`src/rtl/uio_arb_pkg.sv`:
```
// Shared types and helpers for the uio pad arbiter: FSM states, lane width
// and a packed-lane slicer used by the output mux.
package uio_arb_pkg;

   localparam int LANE_W  = 8;
   localparam int MAX_REQ = 8;

   typedef enum logic [1:0] {
      ST_IDLE = 2'd0,
      ST_OWN  = 2'd1,
      ST_TURN = 2'd2
   } arb_state_t;

   // Vector is always presented zero-extended to MAX_REQ lanes.
   function automatic logic [LANE_W-1:0] lane(input logic [MAX_REQ*LANE_W-1:0] vec,
                                              input logic [2:0] i);
      return vec[{i, 3'b000} +: LANE_W];
   endfunction

endpackage

```
`src/rtl/uio_bus_arbiter_rr_pick.sv`:
```
// Combinational round-robin picker: first requester after 'last', wrapping.
module rr_pick #(
   parameter int NREQ  = 4,
   parameter int IDX_W = $clog2(NREQ)
) (
   input  logic [NREQ-1:0]  req,
   input  logic [IDX_W-1:0] last,
   output logic             valid,
   output logic [IDX_W-1:0] idx
);

   int j;

   // Scan farthest-first so the nearest candidate after 'last' is written last.
   always_comb begin
      valid = 1'b0;
      idx   = '0;
      j     = 0;
      for (int k = NREQ; k >= 1; k--) begin
         j = int'(last) + k;
         if (j >= NREQ) j = j - NREQ;
         if (req[IDX_W'(j)]) begin
            valid = 1'b1;
            idx   = IDX_W'(j);
         end
      end
   end

endmodule

```
`src/rtl/uio_bus_arbiter.sv`:
```
// Round-robin owner of the shared uio pads with a hold limit and an
// all-tristate turnaround between successive owners.
module uio_bus_arbiter
   import uio_arb_pkg::*;
#(
   parameter int NREQ        = 4,
   parameter int MAX_HOLD    = 16,
   parameter int TURN_CYCLES = 1
) (
   input  logic                   clk,
   input  logic                   rst,
   input  logic                   ena,
   input  logic [NREQ-1:0]        req,
   input  logic [8*NREQ-1:0]      req_out,
   input  logic [8*NREQ-1:0]      req_oe,
   input  logic [7:0]             uio_in,
   output logic [NREQ-1:0]        grant,
   output logic [7:0]             rd_data,
   output logic [7:0]             uio_out,
   output logic [7:0]             uio_oe,
   output logic                   busy
);

   localparam int IDX_W  = $clog2(NREQ);
   localparam int HOLD_W = $clog2(MAX_HOLD);
   localparam int TURN_W = (TURN_CYCLES > 1) ? $clog2(TURN_CYCLES) : 1;

   localparam logic [HOLD_W-1:0] HOLD_LAST = HOLD_W'(MAX_HOLD - 1);
   localparam logic [TURN_W-1:0] TURN_LOAD = TURN_W'(TURN_CYCLES - 1);
   localparam logic [IDX_W-1:0]  LAST_RST  = IDX_W'(NREQ - 1);

   arb_state_t          state_q;
   logic [IDX_W-1:0]    owner_q;
   logic [IDX_W-1:0]    last_owner_q;
   logic [HOLD_W-1:0]   hold_cnt_q;
   logic [TURN_W-1:0]   turn_cnt_q;
   logic [NREQ-1:0]     grant_q;
   logic                busy_q;

   logic                pick_valid;
   logic [IDX_W-1:0]    pick_idx;
   logic [NREQ-1:0]     owner_oh;
   logic                others_pending;
   logic [MAX_REQ*LANE_W-1:0] out_ext;
   logic [MAX_REQ*LANE_W-1:0] oe_ext;

   rr_pick #(
      .NREQ  (NREQ),
      .IDX_W (IDX_W)
   ) u_pick (
      .req   (req),
      .last  (last_owner_q),
      .valid (pick_valid),
      .idx   (pick_idx)
   );

   assign owner_oh       = NREQ'(1) << owner_q;
   assign others_pending = |(req & ~owner_oh);

   always_ff @(posedge clk) begin
      if (rst) begin
         state_q      <= ST_IDLE;
         owner_q      <= '0;
         last_owner_q <= LAST_RST;
         hold_cnt_q   <= '0;
         turn_cnt_q   <= '0;
         grant_q      <= '0;
         busy_q       <= 1'b0;
      end else begin
         case (state_q)
            ST_IDLE: begin
               if (ena && pick_valid) begin
                  state_q      <= ST_OWN;
                  owner_q      <= pick_idx;
                  last_owner_q <= pick_idx;
                  hold_cnt_q   <= '0;
                  grant_q      <= NREQ'(1) << pick_idx;
                  busy_q       <= 1'b1;
               end
            end

            ST_OWN: begin
               if (!req[owner_q] || !ena ||
                   ((hold_cnt_q == HOLD_LAST) && others_pending)) begin
                  state_q    <= ST_TURN;
                  turn_cnt_q <= TURN_LOAD;
                  grant_q    <= '0;
               end else if (hold_cnt_q == HOLD_LAST) begin
                  // Uncontested owner: restart the hold window instead of releasing.
                  hold_cnt_q <= '0;
               end else begin
                  hold_cnt_q <= hold_cnt_q + 1'b1;
               end
            end

            ST_TURN: begin
               if (turn_cnt_q == '0) begin
                  if (ena && pick_valid) begin
                     state_q      <= ST_OWN;
                     owner_q      <= pick_idx;
                     last_owner_q <= pick_idx;
                     hold_cnt_q   <= '0;
                     grant_q      <= NREQ'(1) << pick_idx;
                  end else begin
                     state_q <= ST_IDLE;
                     busy_q  <= 1'b0;
                  end
               end else begin
                  turn_cnt_q <= turn_cnt_q - 1'b1;
               end
            end

            default: begin
               state_q <= ST_IDLE;
               grant_q <= '0;
               busy_q  <= 1'b0;
            end
         endcase
      end
   end

   always_comb begin
      out_ext = '0;
      oe_ext  = '0;
      out_ext[8*NREQ-1:0] = req_out;
      oe_ext[8*NREQ-1:0]  = req_oe;
   end

   // Pads follow the owner combinationally, but only while the FSM says OWN.
   assign uio_out = (state_q == ST_OWN) ? lane(out_ext, 3'(owner_q)) : 8'h00;
   assign uio_oe  = (state_q == ST_OWN) ? lane(oe_ext, 3'(owner_q))  : 8'h00;
   assign grant   = grant_q;
   assign busy    = busy_q;
   assign rd_data = uio_in;

endmodule
```
`config.mk`:
```
export PLATFORM = ihp-sg13g2
export DESIGN_NAME = uio_bus_arbiter
export DESIGN_NICKNAME = d
export VERILOG_FILES = /design/src/rtl/uio_arb_pkg.sv /design/src/rtl/uio_bus_arbiter_rr_pick.sv /design/src/rtl/uio_bus_arbiter.sv
export SDC_FILE = /design/constraint.sdc
export NUM_CORES = 1
export LEC_CHECK = 0
export ABC_AREA = 0
export BUFFER_PORTS_ARGS = -buffer_cell sg13g2_buf_1
export CORE_ASPECT_RATIO = 1.1
export CORE_UTILIZATION = 41
export DETAILED_ROUTE_END_ITERATION = 7
export GPL_TIMING_DRIVEN = 0
export PLACE_DENSITY_LB_ADDON = 0.3
export SLEW_MARGIN = 15
export SYNTH_ARGS = -nofsm -noshare
export SYNTH_HDL_FRONTEND = slang
export SYNTH_SLANG_ARGS = --single-unit
```
`constraint.sdc`:
```
create_clock -name clk -period 1 [get_ports clk]
set_input_delay 0.05 -clock clk [delete_from_list [all_inputs] [get_ports clk]]
set_output_delay 0.05 -clock clk [all_outputs]
set_load 0.01 [all_outputs]
```
# After elaboration in Yosys (flattened, before gate mapping)
# Cells that the tools add are included.
[word_totals]
register_bits = 16
inputBits = 79
output_inout_bits = 29
word_cells = 113
[classes]
add_sub_neg = 10
magnitude_cmp = 9
eq_ne = 8
shifts = 4
muxes = 55
bitwise = 3
n_reduce_logical = 17
[op_table]
columns = ["cell", "n"]
rows = [
  ["$shiftx 64x6->8", 2],
  ["$mux 2", 15],
  ["$mux 4", 7],
  ["$pmux 4 s3", 2],
  ["$mux 1", 19],
  ["$lt 2x4->1 const B", 4],
  ["$mux 8", 2],
  ["$bmux 1 s2", 5],
  ["$ne 2x2->1 const B", 5],
  ["$ge 3x3->1 const B", 3],
  ["$pmux 2 s2", 2],
  ["$shl 1x2->4 const A", 2],
  ["$sub 2x1->2 const B", 4],
  ["$add 2x2->3 const B", 2],
  ["$pmux 2 s3", 1],
  ["$reduce_and 2->1", 3],
  ["$reduce_and 3->1", 2],
  ["$add 2x3->4 const B", 1],
  ["$add 4x1->4 const B", 1],
  ["$and 4x4->4", 1],
  ["$eq 4x4->1 const B", 1],
  ["$ge 4x3->1 const B", 1],
  ["$not 4->4", 1],
  ["$reduce_and 4->1", 1],
  ["other kinds (15)", 19],
]

# Depth between registers and ports, before layout
# Gate-level depths: netlist of run 1.
[depth]
word_depth = 14
depth_mapped = 7

# Cells and area by module
# A second synthesis of run 1 with hierarchy kept.
[hier_totals]
hier_cells = 158
area_unflattened_um2 = 2605.4
[modules_own_cells]
columns = ["mod", "n_inst", "cells_per_inst", "area_per_inst_um2", "seq_area_each_um2"]
rows = [
  ["uio_bus_arbiter", 1, 143, 2463.9, 734.8],
  ["rr_pick", 1, 15, 141.5, 0.0],
]

# Worst setup path after synthesis of run 1
# Ideal clock, no wire load.
[synth_timing]
path_type = "reg-to-reg"
from = "reg owner_q[0]"
to = "reg grant_q[0] (netlist: grant[0])"
arrival_time_ns = 1.004
t_required_ns = 0.878
setup_slack_ns = -0.126
stages_incl_launch_ff = 7
synth_period_minus_slack_ns = 1.126
cell_sequence = "dfrbpq_1 > mux4_1 > and2_2 > and2_2 > buf_8 > a21oi_2 > mux2_1"
[synth_via]
elab_chain_len = 8
elab_cells_between_ends = 12
cone_classes = "eq/ne: 1; shift: 1; mux: 2; bitwise: 2; reduce/logical: 6"
[synth_lines]
columns = ["element", "line_no", "text"]
rows = [
  ["start: declaration", "uio_bus_arbiter.sv:33", "logic [IDX_W-1:0] owner_q;"],
  ["start signal: assignment", "uio_bus_arbiter.sv:74", "owner_q <= pick_idx;"],
  ["start signal: assignment", "uio_bus_arbiter.sv:100", "owner_q <= pick_idx;"],
  ["$shl 1x2->4", "uio_bus_arbiter.sv:57", "assign owner_oh = NREQ'(1) << owner_q;"],
  ["$not 4->4", "uio_bus_arbiter.sv:58", "assign others_pending = |(req & ~owner_oh);"],
  ["$and 4x4->4", "uio_bus_arbiter.sv:58", ""],
  ["$reduce_or 4->1", "uio_bus_arbiter.sv:58", ""],
  ["$logic_and 1x1->1", "uio_bus_arbiter.sv:84", "((hold_cnt_q == HOLD_LAST) && others_pending)) begin"],
  ["$logic_or 1x1->1 *", "uio_bus_arbiter.sv:83", "if (!req[owner_q] || !ena ||"],
  ["$ne 2x2->1 (no source line) *", "--", ""],
  ["$reduce_and 2->1 (no source line) *", "--", ""],
  ["end signal: assignment", "uio_bus_arbiter.sv:77", "grant_q <= NREQ'(1) << pick_idx;"],
  ["end signal: assignment", "uio_bus_arbiter.sv:103", "grant_q <= NREQ'(1) << pick_idx;"],
  ["end: declaration", "uio_bus_arbiter.sv:37", "logic [NREQ-1:0] grant_q;"],
]
# Mark *: on every way between the ends. The rest lies on a longest branch, timed or not. The select of a mux whose other input is x is not followed.
# A chain may end at the register's enable or synchronous reset.

# Worst setup path after layout of run 1
[layout_timing]
from = "reg owner_q[0]"
to = "reg grant_q[3] (netlist: grant[3])"
# Same word-level chain as after synthesis.

==> reports/results.txt, run 1 <==
The flow ran to the end, but the final reports show violations. The checks that failed: setup timing. The final critical-path required period was 1170 ps; the total area of sequential cells was 742 um2. The launch instance of the worst min-delay path is rst. Placed instance count: 275. Max-cap violations in this run came to 0.

Relative to the synthesized area, the layout overhead comes to 53.2%. In the synthesized netlist, the number of instances is 155. The TritonCTS buffer count was 5. Worst IR drop on VDD: 0.00474 V.

The proportion of netlist area held by the largest area contributor works out to 0.285. The total area inside the core boundary comes to 5980 um2. Port buffering added 99 buffers.

STA puts the critical path data arrival time at 1230 ps. The final layout contains 377 nets. The run gives 4.77 ps as the setup skew after layout. The initial antenna violation count is 0.

The number of hold-slack violations in the final timing report was 0; the number of fill cells in the layout was 300. The tools report the largest net degree at the start of global routing as 9. The final worst slack was -167 ps; the switching part of the total was 0.217. The post-detailed-routing wire length was 7480 um. The flop and latch count out of synthesis came out at 15. By count the netlist is led by 18 x sg13g2_and2_1, 17 x sg13g2_mux4_1, 15 x sg13g2_dfrbpq_1, 13 x sg13g2_buf_1, 13 x sg13g2_nor2_1.

The biggest area contributor in the post-synthesis netlist is sg13g2_dfrbpq_1. For the final cell count without fillers, the log shows 297. The max-slew violation count was 0; the part of the total power dissipated in sequential elements was 0.488. For this design, the slowest cell found on the critical path is sg13g2_or4_1. The number of tap instances was 0; the Metal4 wirelength from detailed routing was 108 um.

The number of warning messages in the yosys log is 1. Together, buffers and inverters on the worst path number 4. In the final routing, the length of wire on Metal2 measures 3730 um.

The critical path goes through buf_8, buf_16, inv_8, nor4_2, or4_1, buf_8, a21oi_2, mux2_1. The net switching power of the design is 386 uW. The dominant register cell in the synthesized netlist is sg13g2_dfrbpq_1. In this run the number of H-tree levels came out at 2. The highest metal layer with signal wires is Metal4.

On the worst path, the slowest cell contributes a delay of 220 ps. The share of the yosys chip area belonging to registers was 0.285. The logs give 0.157 uW for the leakage power and 857 MHz for the highest achievable clock rate. The die is 111 um wide.

The worst setup path is launched from a flip-flop. Counting along the longest clock path gives a buffer depth of 2. After detailed routing, the number of vias per cell comes to 5.36. The floorplan step defined a die boundary enclosing 13,100 um2.

Number of endpoints failing setup at the final stage: 25. The tightest min-delay check is of the in2reg type. 0 antenna diodes ended up in the layout. The share of the core filled with cells in the final layout was 0.661. The cell repeated most along the worst path was sg13g2_buf_8. TritonCTS built the clock tree. After detailed routing, the average wire length per cell comes to 25.2 um.

The number of search-and-repair iterations in the first detailed-routing pass was 4. The internal portion of the total power is 1390 uW. Measured along the y axis, the die boundary spans 118 um. Cell at the root of the clock tree: sg13g2_buf_4. The power share of the clock group was 0.185; the insertion delay of the later-clocked pin in the worst-skew pair was 180 ps.

After the first detailed-routing iteration, the DRC count stood at 75. The most critical setup path has its startpoint at owner_q[0]. The maximum fanout along the worst path works out to 5. After detailed routing, the number of remaining DRC violations is 0. Number of clock sinks seen by CTS: 15. The ratio of cells with drive above 1 in the final layout came out at 0.175. The total routing usage reported by global routing was 0.0778; the average size of a mapped cell was 16.6 um2.

The critical register-to-register path startpoint is owner_q[0]. The number of max-fanout violations in the final report was 0; the site row count was 21. The start-to-end type of the worst setup path is reg2reg.

Setup repair after global routing could not meet its margin everywhere. The run gives 2580 um2 as the synthesized cell area. The most frequently used cell type in the post-synthesis netlist was sg13g2_and2_1. The period utilization was 1.17; the post-detailed-route count of antenna-violating nets was 0.

In the post-synthesis netlist, the biggest area contributors are sg13g2_dfrbpq_1 28%, sg13g2_mux4_1 25%, sg13g2_and2_1 6.3%, sg13g2_buf_1 3.7%, sg13g2_buf_8 3.7%. For the global placement routability congestion, the log shows 0.570. The required time at the worst-slack endpoint is 1060 ps.

The proportion of power drawn by combinational gates came out at 0.327. Clock-pin slew was measured on the worst setup and hold paths at 40 ps. The number of different library cells used by synthesis comes to 27. The via count of the first global-routing pass is 1,698, and the worst slew margin relative to its limit is 0.932. The routed layout has 1,591 vias. The run gives 108 as the number of I/O pins. Detailed placement ended at an HPWL of 6050 um. Summed over all layers, the global routing overflow is 0. Type of element capturing the critical path: a flip-flop. The slew of the pin with the lowest slew margin works out to 171 ps. The multi-input combinational cell area is 1650 um2. The tools report the wire length of the first global-routing pass as 11,300 um.

In this run the power density over the cells is 450 nW/um2. The number of buffers inserted for hold repair after clock tree synthesis was 0. The logs give 0.431 for the effective utilization at floorplan and 3630 um for the Metal3 wire length. Family with the most delay on the worst path: buffers and inverters.
[worst reg2reg max path: stages, from the launching register on]
cell,delay (ps)
sg13g2_dfrbpq_2,210
sg13g2_buf_8,90
sg13g2_buf_16,70
sg13g2_inv_8,20
sg13g2_nor4_2,30
sg13g2_or4_1,230
sg13g2_buf_8,90
sg13g2_a21oi_2,120
sg13g2_mux2_1,200
[cell type report]
cell class	instances	share of cell area
Buffer	17	0.0523
Timing Repair Buffer	123	0.284
Sequential cell	15	0.188
Clock inverter	1	0.00138
Multi-Input combinational cell	115	0.417
Clock buffer	5	0.0184
Inverter	6	0.0119
Tie cell	15	0.0275
[path summary, 6_finish.rpt]
check	to	slack (ps)	cells past startpoint
worst max-delay path	grant[3]	-170	8
worst min-delay path	hold_cnt_q[0]	180	4
worst max register to register	grant[3]	-170	8
worst min register to register	busy	310	2
[stage by stage]
stage	setup WS, ps	TNS [ps]	hold slack [ps]	cell area, um2	total power [uW]
after detailed placement	-580	-8850	231	3450	1340
final	-167	-2980	182	3950	1780
after floorplan	-73.2	-317	167	2680	1180
after global placement	-160	-1910	233	3400	1320
after CTS	-155	-2800	178	3870	1760
after global routing	-216	-4220	203	3950	1850
[layer usage]
layer	up-vias	global-route usage
Metal2	707	0.185
Metal1	858	-
Metal4	0	0
Metal5	-	0
Metal3	26	0.133
[kinds of logic after synthesis]
family / after synthesis / share of synthesized area
other: 1 / 0.00281
DFF: 15 / 0.285
buffers and inverters: 24 / 0.0893
and+or+nand+nor: 72 / 0.251
AOI/OAI and AO/OA: 21 / 0.0858
muxes: 22 / 0.286
[flip-flops by register name, summed over array words and instances, names as in the netlist]
name / count
owner_q: 2
busy: 1
last_owner_q: 2
state_q: 2
hold_cnt_q: 4
grant: 4
[power by group through the flow]
stage / sequential, uW / clock, uW / combinational (uW)
6_report: 867 / 329 / 582
5_1_grt: 870 / 358 / 625
4_1_cts: 867 / 336 / 555
3_5_place_dp: 875 / 0 / 461
3_3_place_gp: 875 / 0 / 443
2_1_floorplan: 874 / 0 / 307
[placed cells by master, fill, tap and decap left out, drive strengths merged, types with 6 or more instances in the layout]
cell / Yosys / final
buf: 18 / 145
and2: 20 / 20
mux4: 17 / 17
tiehi: 1 / 15
dfrbpq: 15 / 15
nor2: 13 / 13
nand2: 10 / 10
nor2b: 8 / 8
a21oi: 8 / 8
o21ai: 7 / 7
inv: 6 / 7
nor4: 6 / 6
[what timing repair did]
item                                    CTS  global route
resized for setup                        50            11
cloned                                    0             0
pin swaps                                10             7
endpoints found under the setup margin   27            27
setup buffers                            12             6
Note: power is estimated with default switching activity, not from simulation.
==> run 2, diff against run 1 <==
- PLACE_DENSITY: default -> 0.81
- PLACE_DENSITY_LB_ADDON: 0.3 -> default
==> run 2 against run 1 <==
Net effect:
- core utilization up 1.1 points
- sequential power about the same
- largest power group unchanged
- the run still ends with setup timing unresolved
- design area up 1.6%
- clock skew about the same
- via count up 7.8%
- clock power up 8.2%
==> reports/results.txt, run 2 (synthesized netlist as in run 1, its figures left out) <==
The run finished, with violations left. Violated checks: setup timing (unchanged). The number of endpoints failing setup at the final stage is 26 (was 25), and the share of the core filled with cells in the final layout is 0.671 (was 0.661). Setup repair after global routing could not meet its margin everywhere.

The internal power consumption is 1430 uW (was 1390 uW). The tools report the post-detailed-routing wire length as 8390 um (was 7480 um). Total overflow reported by the global router: 0 (unchanged). The residual DRC count is 0 (unchanged).

The tools report the type of element capturing the critical path as a flip-flop (unchanged). The tightest hold margin was 182 ps (about the same). For the net switching power of the design, the log shows 404 uW (was 386 uW).

The run gives 0.472 (was 0.488) as the part of the total power dissipated in sequential elements. Commonest cells after routing, fill and taps aside: 103 x sg13g2_buf_1, 19 x sg13g2_buf_2, 18 x sg13g2_and2_1 (was 108 x sg13g2_buf_1, 19 x sg13g2_buf_2, 18 x sg13g2_and2_1). Insertion delay of the later-clocked pin in the worst-skew pair: 190 ps (was 180 ps). Max-capacitance violation count: 0 (unchanged). The number of search-and-repair iterations in the first detailed-routing pass is 4 (unchanged).

The logs give 13,100 um2 (unchanged) for the floorplan die area and 3120 um (was 3630 um) for the Metal3 wire length. The ratio of cells with drive above 1 in the final layout came out at 0.176 (was 0.175). The max-slew violation count came out at 0 (unchanged).

The setup skew after layout was 5.26 ps (was 4.77 ps); the number of I/O pins was 108 (unchanged). Power share of the clock group: 0.194 (was 0.185). The die span in y is 118 um (unchanged), and the post-synthesis to final-layout area growth is 55.6% (was 53.2%). Start-to-end type of the worst setup path: reg2reg (unchanged). The cell area power density is 457 nW/um2 (was 450 nW/um2). The post-detailed-route count of antenna-violating nets was 0 (unchanged). The tools report the number of antenna repair diodes as 0 (unchanged). The area inside the core boundary is 5980 um2 (unchanged), and the effective utilization at floorplan is 0.431 (unchanged). The routed length on Metal2 came out at 4870 um (was 3730 um). The commonest non-fill, non-tap cell in the layout is sg13g2_buf_1 (unchanged). The initial antenna violation count was 0 (unchanged). The kind of launch point of the worst setup path is a flip-flop (unchanged).

For the number of levels the H-tree was split into, the log shows 2 (unchanged). The run gives 819 MHz (was 857 MHz) as the highest achievable clock rate. The maximum fanout along the worst path was 6 (was 5); the required time at the worst-slack endpoint was 1070 ps (was 1060 ps). The maximum root-to-sink buffer count came out at 2 (unchanged). Proportion of power drawn by combinational gates: 0.334 (was 0.327). Number of buffers inserted by port buffering: 99 (unchanged).

For the via count of the first global-routing pass, the log shows 1,666 (was 1,698). The switching part of the total came out at 0.220 (was 0.217). The run gives 0 (unchanged) as the number of max-fanout violations in the final report. The run gives 15 (unchanged) as the number of clock sinks seen by CTS. The number of vias per cell was 5.81 (was 5.36); the number of tap instances was 0 (unchanged).

The arrival time of data at the critical path endpoint was 1290 ps (was 1230 ps). The final critical-path required period was 1220 ps (was 1170 ps). The period utilization works out to 1.22 (was 1.17). Cell at the root of the clock tree: sg13g2_buf_4 (unchanged).

Clock transition at the registers of the reported paths: 40 ps (about the same). The classification of the worst-slack hold path was in2reg (unchanged). The worst slew margin relative to its limit was 0.930 (was 0.932); the Metal4 wirelength from detailed routing was 408 um (was 108 um).

The run gives 70 (was 75) as the initial DRC count. The leakage power was 0.156 uW (was 0.157 uW). The width of the chip is 111 um (unchanged), and the final cell count without fillers is 295 (was 297). The tools report the final worst slack as -221 ps (was -167 ps).

The average detailed-routed wire length per instance was 28.5 um (was 25.2 um). For the site row count, the log shows 21 (unchanged). The run gives 0.0889 (was 0.0778) as the total routing usage reported by global routing.

The run gives 275 (unchanged) as the placed instance count. The slew of the pin with the lowest slew margin is 176 ps (was 171 ps). The run gives 0 (unchanged) as the number of hold-slack violations in the final timing report. The worst IR drop on VDD is 0.00400 V (was 0.00474 V).

Global placement routability congestion: 0.496 (was 0.570). The setup slack after placement was -651 ps (was -580 ps); the final-stage net count was 373 (was 377). The total negative slack for setup checks is -4510 ps (was -2980 ps), and the total via count in the routed design is 1,715 (was 1,591). The TritonCTS buffer count is 5 (unchanged). The largest net degree at the start of global routing was 9 (unchanged). The post-detailed-placement half-perimeter wirelength was 6180 um (was 6050 um).

The run gives 12,500 um (was 11,300 um) as the wire length of the first global-routing pass. TritonCTS built the clock tree.
## run 2: critical path, cell delays in order, from the launching register on
cell and delay (ps):
sg13g2_dfrbpq_2 200, sg13g2_buf_2 80, sg13g2_mux2_1 150, sg13g2_nor4_2 40, sg13g2_or4_1 230, sg13g2_buf_8 90, sg13g2_a21oi_2 120, sg13g2_mux2_1 190
## run 2: final cells by class
class                           instances  area, um2
Tie cell                               15        109
Timing Repair Buffer                  119       1160
Clock inverter                          1       5.44
Clock buffer                            7       87.1
Buffer                                 17        230
Inverter                                6       34.5
Multi-Input combinational cell        115       1640
Fill cell                             291       1970
Sequential cell                        15        740
## run 2: power groups by stage
stage,Clock [uW],Sequential [uW],Combinational [uW]
after floorplan,0,874,307
after global placement,0,873,442
after detailed placement,0,875,465
after CTS,365,867,590
after global routing,390,870,654
final,356,867,613
## run 2: through the flow
stage          total power (uW)  area (um2)
2_1_floorplan              1180        2680
3_3_place_gp               1320        3400
3_5_place_dp               1340        3450
4_1_cts                    1820        3970
5_1_grt                    1910        4020
6_report                   1840        4020
## run 2: what timing repair did
action,4_1_cts,5_1_grt
endpoints found under the setup margin,27,26
hold endpoints to repair,0,0
pin swaps,15,6
setup buffers,10,3
resized for setup,54,8
hold buffers,0,0
## run 2: routing by layer
layer,part of all wire,vias to the layer above,track usage
Metal5,0.00024,-,0
Metal4,0.049,2,0.00331
Metal1,-,852,-
Metal3,0.37,72,0.112
Metal2,0.58,789,0.261
## run 2: path summary, 6_finish.rpt
check	from	to	slack, ps	cells past startpoint
max	owner_q[0]	grant[0]	-220	7
min	rst	hold_cnt_q[0]	180	4
max reg2reg	owner_q[0]	grant[0]	-220	7
min reg2reg	busy	busy	320	2
==> run 3, diff against run 2 <==
- CORE_UTILIZATION: 41 -> 46
- CTS_BUF_LIST: default -> sg13g2_buf_8
- PLACE_DENSITY: 0.81 -> 0.86
- clock period: 1 -> 1.2 ns (I/O delays scaled with it)
==> run 3 against run 2 <==
Net effect:
- via count is 11% lower
- flip-flop and latch count stayed put
- die area is 7.6% lower
- core utilization is 2.1 points higher
- worst hold slack better by 64 ps
- clock power is 28% higher
- count of clock-buffer cells in the layout is 2 lower
- combinational power is 30% lower
- the flow now finishes without violations
- sequential share of layout area is 1.5 points higher
- critical path depth is 2 lower
- clock skew is 3.1 ps lower
- final cell count is 4.7% lower
==> reports/results.txt, run 3 (synthesized netlist as in run 1, its figures left out) <==
The logs give 2.11 ps (was 5.26 ps) for the setup skew after layout and 1170 ps (was 1290 ps) for the arrival time of data at the critical path endpoint. The Metal4 wirelength from detailed routing is 133 um (was 408 um), and the site row count is 20 (was 21). The hold-critical path depth was 4 (unchanged); the post-detailed-routing wire length was 7340 um (was 8390 um). The max-capacitance violation count was 0 (unchanged). For the number of max-fanout violations in the final report, the log shows 0 (unchanged).

The leakage power is 0.130 uW (was 0.156 uW), and the post-synthesis to final-layout area growth is 44.2% (was 55.6%). The area inside the core boundary was 5370 um2 (was 5980 um2). The maximum root-to-sink buffer count was 2 (unchanged); the number of hold-slack violations in the final timing report was 0 (unchanged). The count of cells along the worst register-to-register path works out to 5 (was 7). The width of the chip was 106 um (was 111 um). The via count of the first global-routing pass is 1,556 (was 1,666), and the worst slew margin relative to its limit is 0.920 (was 0.930). The run gives 0 (unchanged) as the number of tap instances. The TritonCTS buffer count is 5 (unchanged). The post-detailed-placement half-perimeter wirelength was 6300 um (was 6180 um); the cell area power density was 433 nW/um2 (was 457 nW/um2). The logs give 0.00428 V (was 0.00400 V) for the worst IR drop on VDD and 0 (was 26) for the number of endpoints failing setup at the final stage.

The tools report the effective utilization at floorplan as 0.480 (was 0.431). The floorplan die area is 12,100 um2 (was 13,100 um2). The tools report the post-detailed-route count of antenna-violating nets as 0 (unchanged). Highest achievable clock rate: 867 MHz (was 819 MHz). The wire length of the first global-routing pass was 10,700 um (was 12,500 um).

The tools report the critical register-to-register path startpoint as hold_cnt_q[0] (was owner_q[0]). The flow ran to the end, and the final reports show no timing, DRC or antenna violations. Number of buffers inserted by port buffering: 99 (unchanged). The run gives 0.510 (was 0.496) as the global placement routability congestion. The commonest non-fill, non-tap cell in the layout is sg13g2_buf_1 (unchanged).

The maximum fanout along the worst path works out to 7 (was 6). The ratio of cells with drive above 1 in the final layout is 0.0961 (was 0.176). Cell at the root of the clock tree: sg13g2_buf_8 (was sg13g2_buf_4).

The run gives 1,533 (was 1,715) as the total via count in the routed design. The run gives 361 (was 373) as the final-stage net count. The average detailed-routed wire length per instance is 26.1 um (was 28.5 um). Launch instance of the worst min-delay path: rst (unchanged). The run gives 0.0824 (was 0.0889) as the total routing usage reported by global routing. The logs give 0 (unchanged) for the total overflow reported by the global router and 0 (unchanged) for the number of antenna repair diodes. Commonest cells after routing, fill and taps aside: 110 x sg13g2_buf_1, 18 x sg13g2_and2_1, 17 x sg13g2_mux4_1 (was 103 x sg13g2_buf_1, 19 x sg13g2_buf_2, 18 x sg13g2_and2_1). The insertion delay of the later-clocked pin in the worst-skew pair came out at 140 ps (was 190 ps). The classification of the worst-slack hold path is in2reg (unchanged). The number of fill cells in the layout was 263 (was 291). Slack of the worst reg-to-reg path: 50 ps (was -220 ps). For the routed length on Metal2, the log shows 4200 um (was 4870 um). Start-to-end type of the worst setup path: reg2reg (unchanged). The final worst slack came out at 46.2 ps (was -221 ps). For the setup slack after placement, the log shows -509 ps (was -651 ps). TritonCTS built the clock tree. Multi-input combinational cell area: 1610 um2 (was 1640 um2). Total area of sequential cells: 740 um2 (unchanged). The number of vias per cell is 5.46 (was 5.81).

Period utilization: 0.962 (was 1.22). The number of levels the H-tree was split into is 2 (unchanged), and the clock transition at the registers of the reported paths is 20 ps (was 40 ps). Share of the core filled with cells in the final layout: 0.693 (was 0.671). The Metal3 wire length is 3010 um (was 3120 um), and the slew of the pin with the lowest slew margin is 201 ps (was 176 ps). The tools report the residual DRC count as 0 (unchanged).

The tools report the kind of launch point of the worst setup path as a flip-flop (unchanged). Required time at the worst-slack endpoint: 1220 ps (was 1070 ps). The number of search-and-repair iterations in the first detailed-routing pass is 4 (unchanged), and the number of clock sinks seen by CTS is 15 (unchanged). Tightest hold margin: 246 ps (was 182 ps).

The final critical-path required period was 1150 ps (was 1220 ps). The initial antenna violation count came out at 0 (unchanged). For the initial DRC count, the log shows 64 (was 70). The capture endpoint of the worst hold path was hold_cnt_q[0] (unchanged). The type of element capturing the critical path is a flip-flop (unchanged). The die span in y is 114 um (was 118 um), and the number of I/O pins is 108 (unchanged). The largest net degree at the start of global routing was 9 (unchanged). The terminus of the critical flop-to-flop path was grant[2] (was grant[0]).

The run gives 0 (unchanged) as the max-slew violation count.
run 3: how the worst max path moves through the flow:
stage / startpoint / depth (start not counted) / endpoint / slack, ps
2_1_floorplan: owner_q[0] / 6 / grant[0] / 70
3_3_place_gp: owner_q[0] / 6 / grant[0] / 2
3_5_place_dp: owner_q[0] / 7 / uio_oe[6] / -510
4_1_cts: owner_q[0] / 7 / uio_oe[6] / 7
5_1_grt: owner_q[0] / 5 / grant[0] / -0.1
6_report: hold_cnt_q[0] / 5 / grant[2] / 50
run 3: what timing repair did:
action | CTS | global route
hold buffers | 0 | 0
setup buffers | 0 | 1
hold endpoints to repair | 0 | 0
cloned | 0 | 0
resized for setup | 20 | 9
pin swaps | 0 | 3
endpoints found under the setup margin | 20 | 12
run 3: worst max-delay path, stage by stage (launching register included):
cell and delay, ps:
sg13g2_dfrbpq_1 230, sg13g2_nand4_1 140, sg13g2_or4_1 250, sg13g2_buf_8 100
sg13g2_a21oi_2 130, sg13g2_mux2_1 190
run 3: metrics by stage:
| step | instances | TNS, ps | area [um2] | total power [uW] |
|---|---|---|---|---|
| global route | 281 | -0.101 | 3720 | 1670 |
| floorplan | 169 | 0 | 2680 | 983 |
| CTS | 281 | 0 | 3660 | 1600 |
| global placement | 268 | 0 | 3400 | 1090 |
| finish | 281 | 0 | 3720 | 1610 |
| detailed placement | 275 | -4040 | 3450 | 1120 |
run 3: final cells by class:
cell class                 instances  area share
timing repair buffer             107       0.242
clock inverter                     1     0.00146
sequential                        15       0.199
clock buffer                       5      0.0317
multi-input combinational        115       0.433
inverter                           6     0.00927
buffer                            17      0.0537
tie                               15      0.0293
run 3: power breakdown:
part	switching, uW	internal, uW
Sequential	16.0	710
Combinational	174	256
Clock	146	308
Total	336	1270
run 3: per-layer routing:
| metal | up-vias | part of all wire | GRT usage |
|---|---|---|---|
| Metal1 | 822 | - | - |
| Metal5 | - | 0 | 0 |
| Metal2 | 683 | 0.57 | 0.226 |
| Metal3 | 28 | 0.41 | 0.116 |
| Metal4 | 0 | 0.018 | 0.00121 |
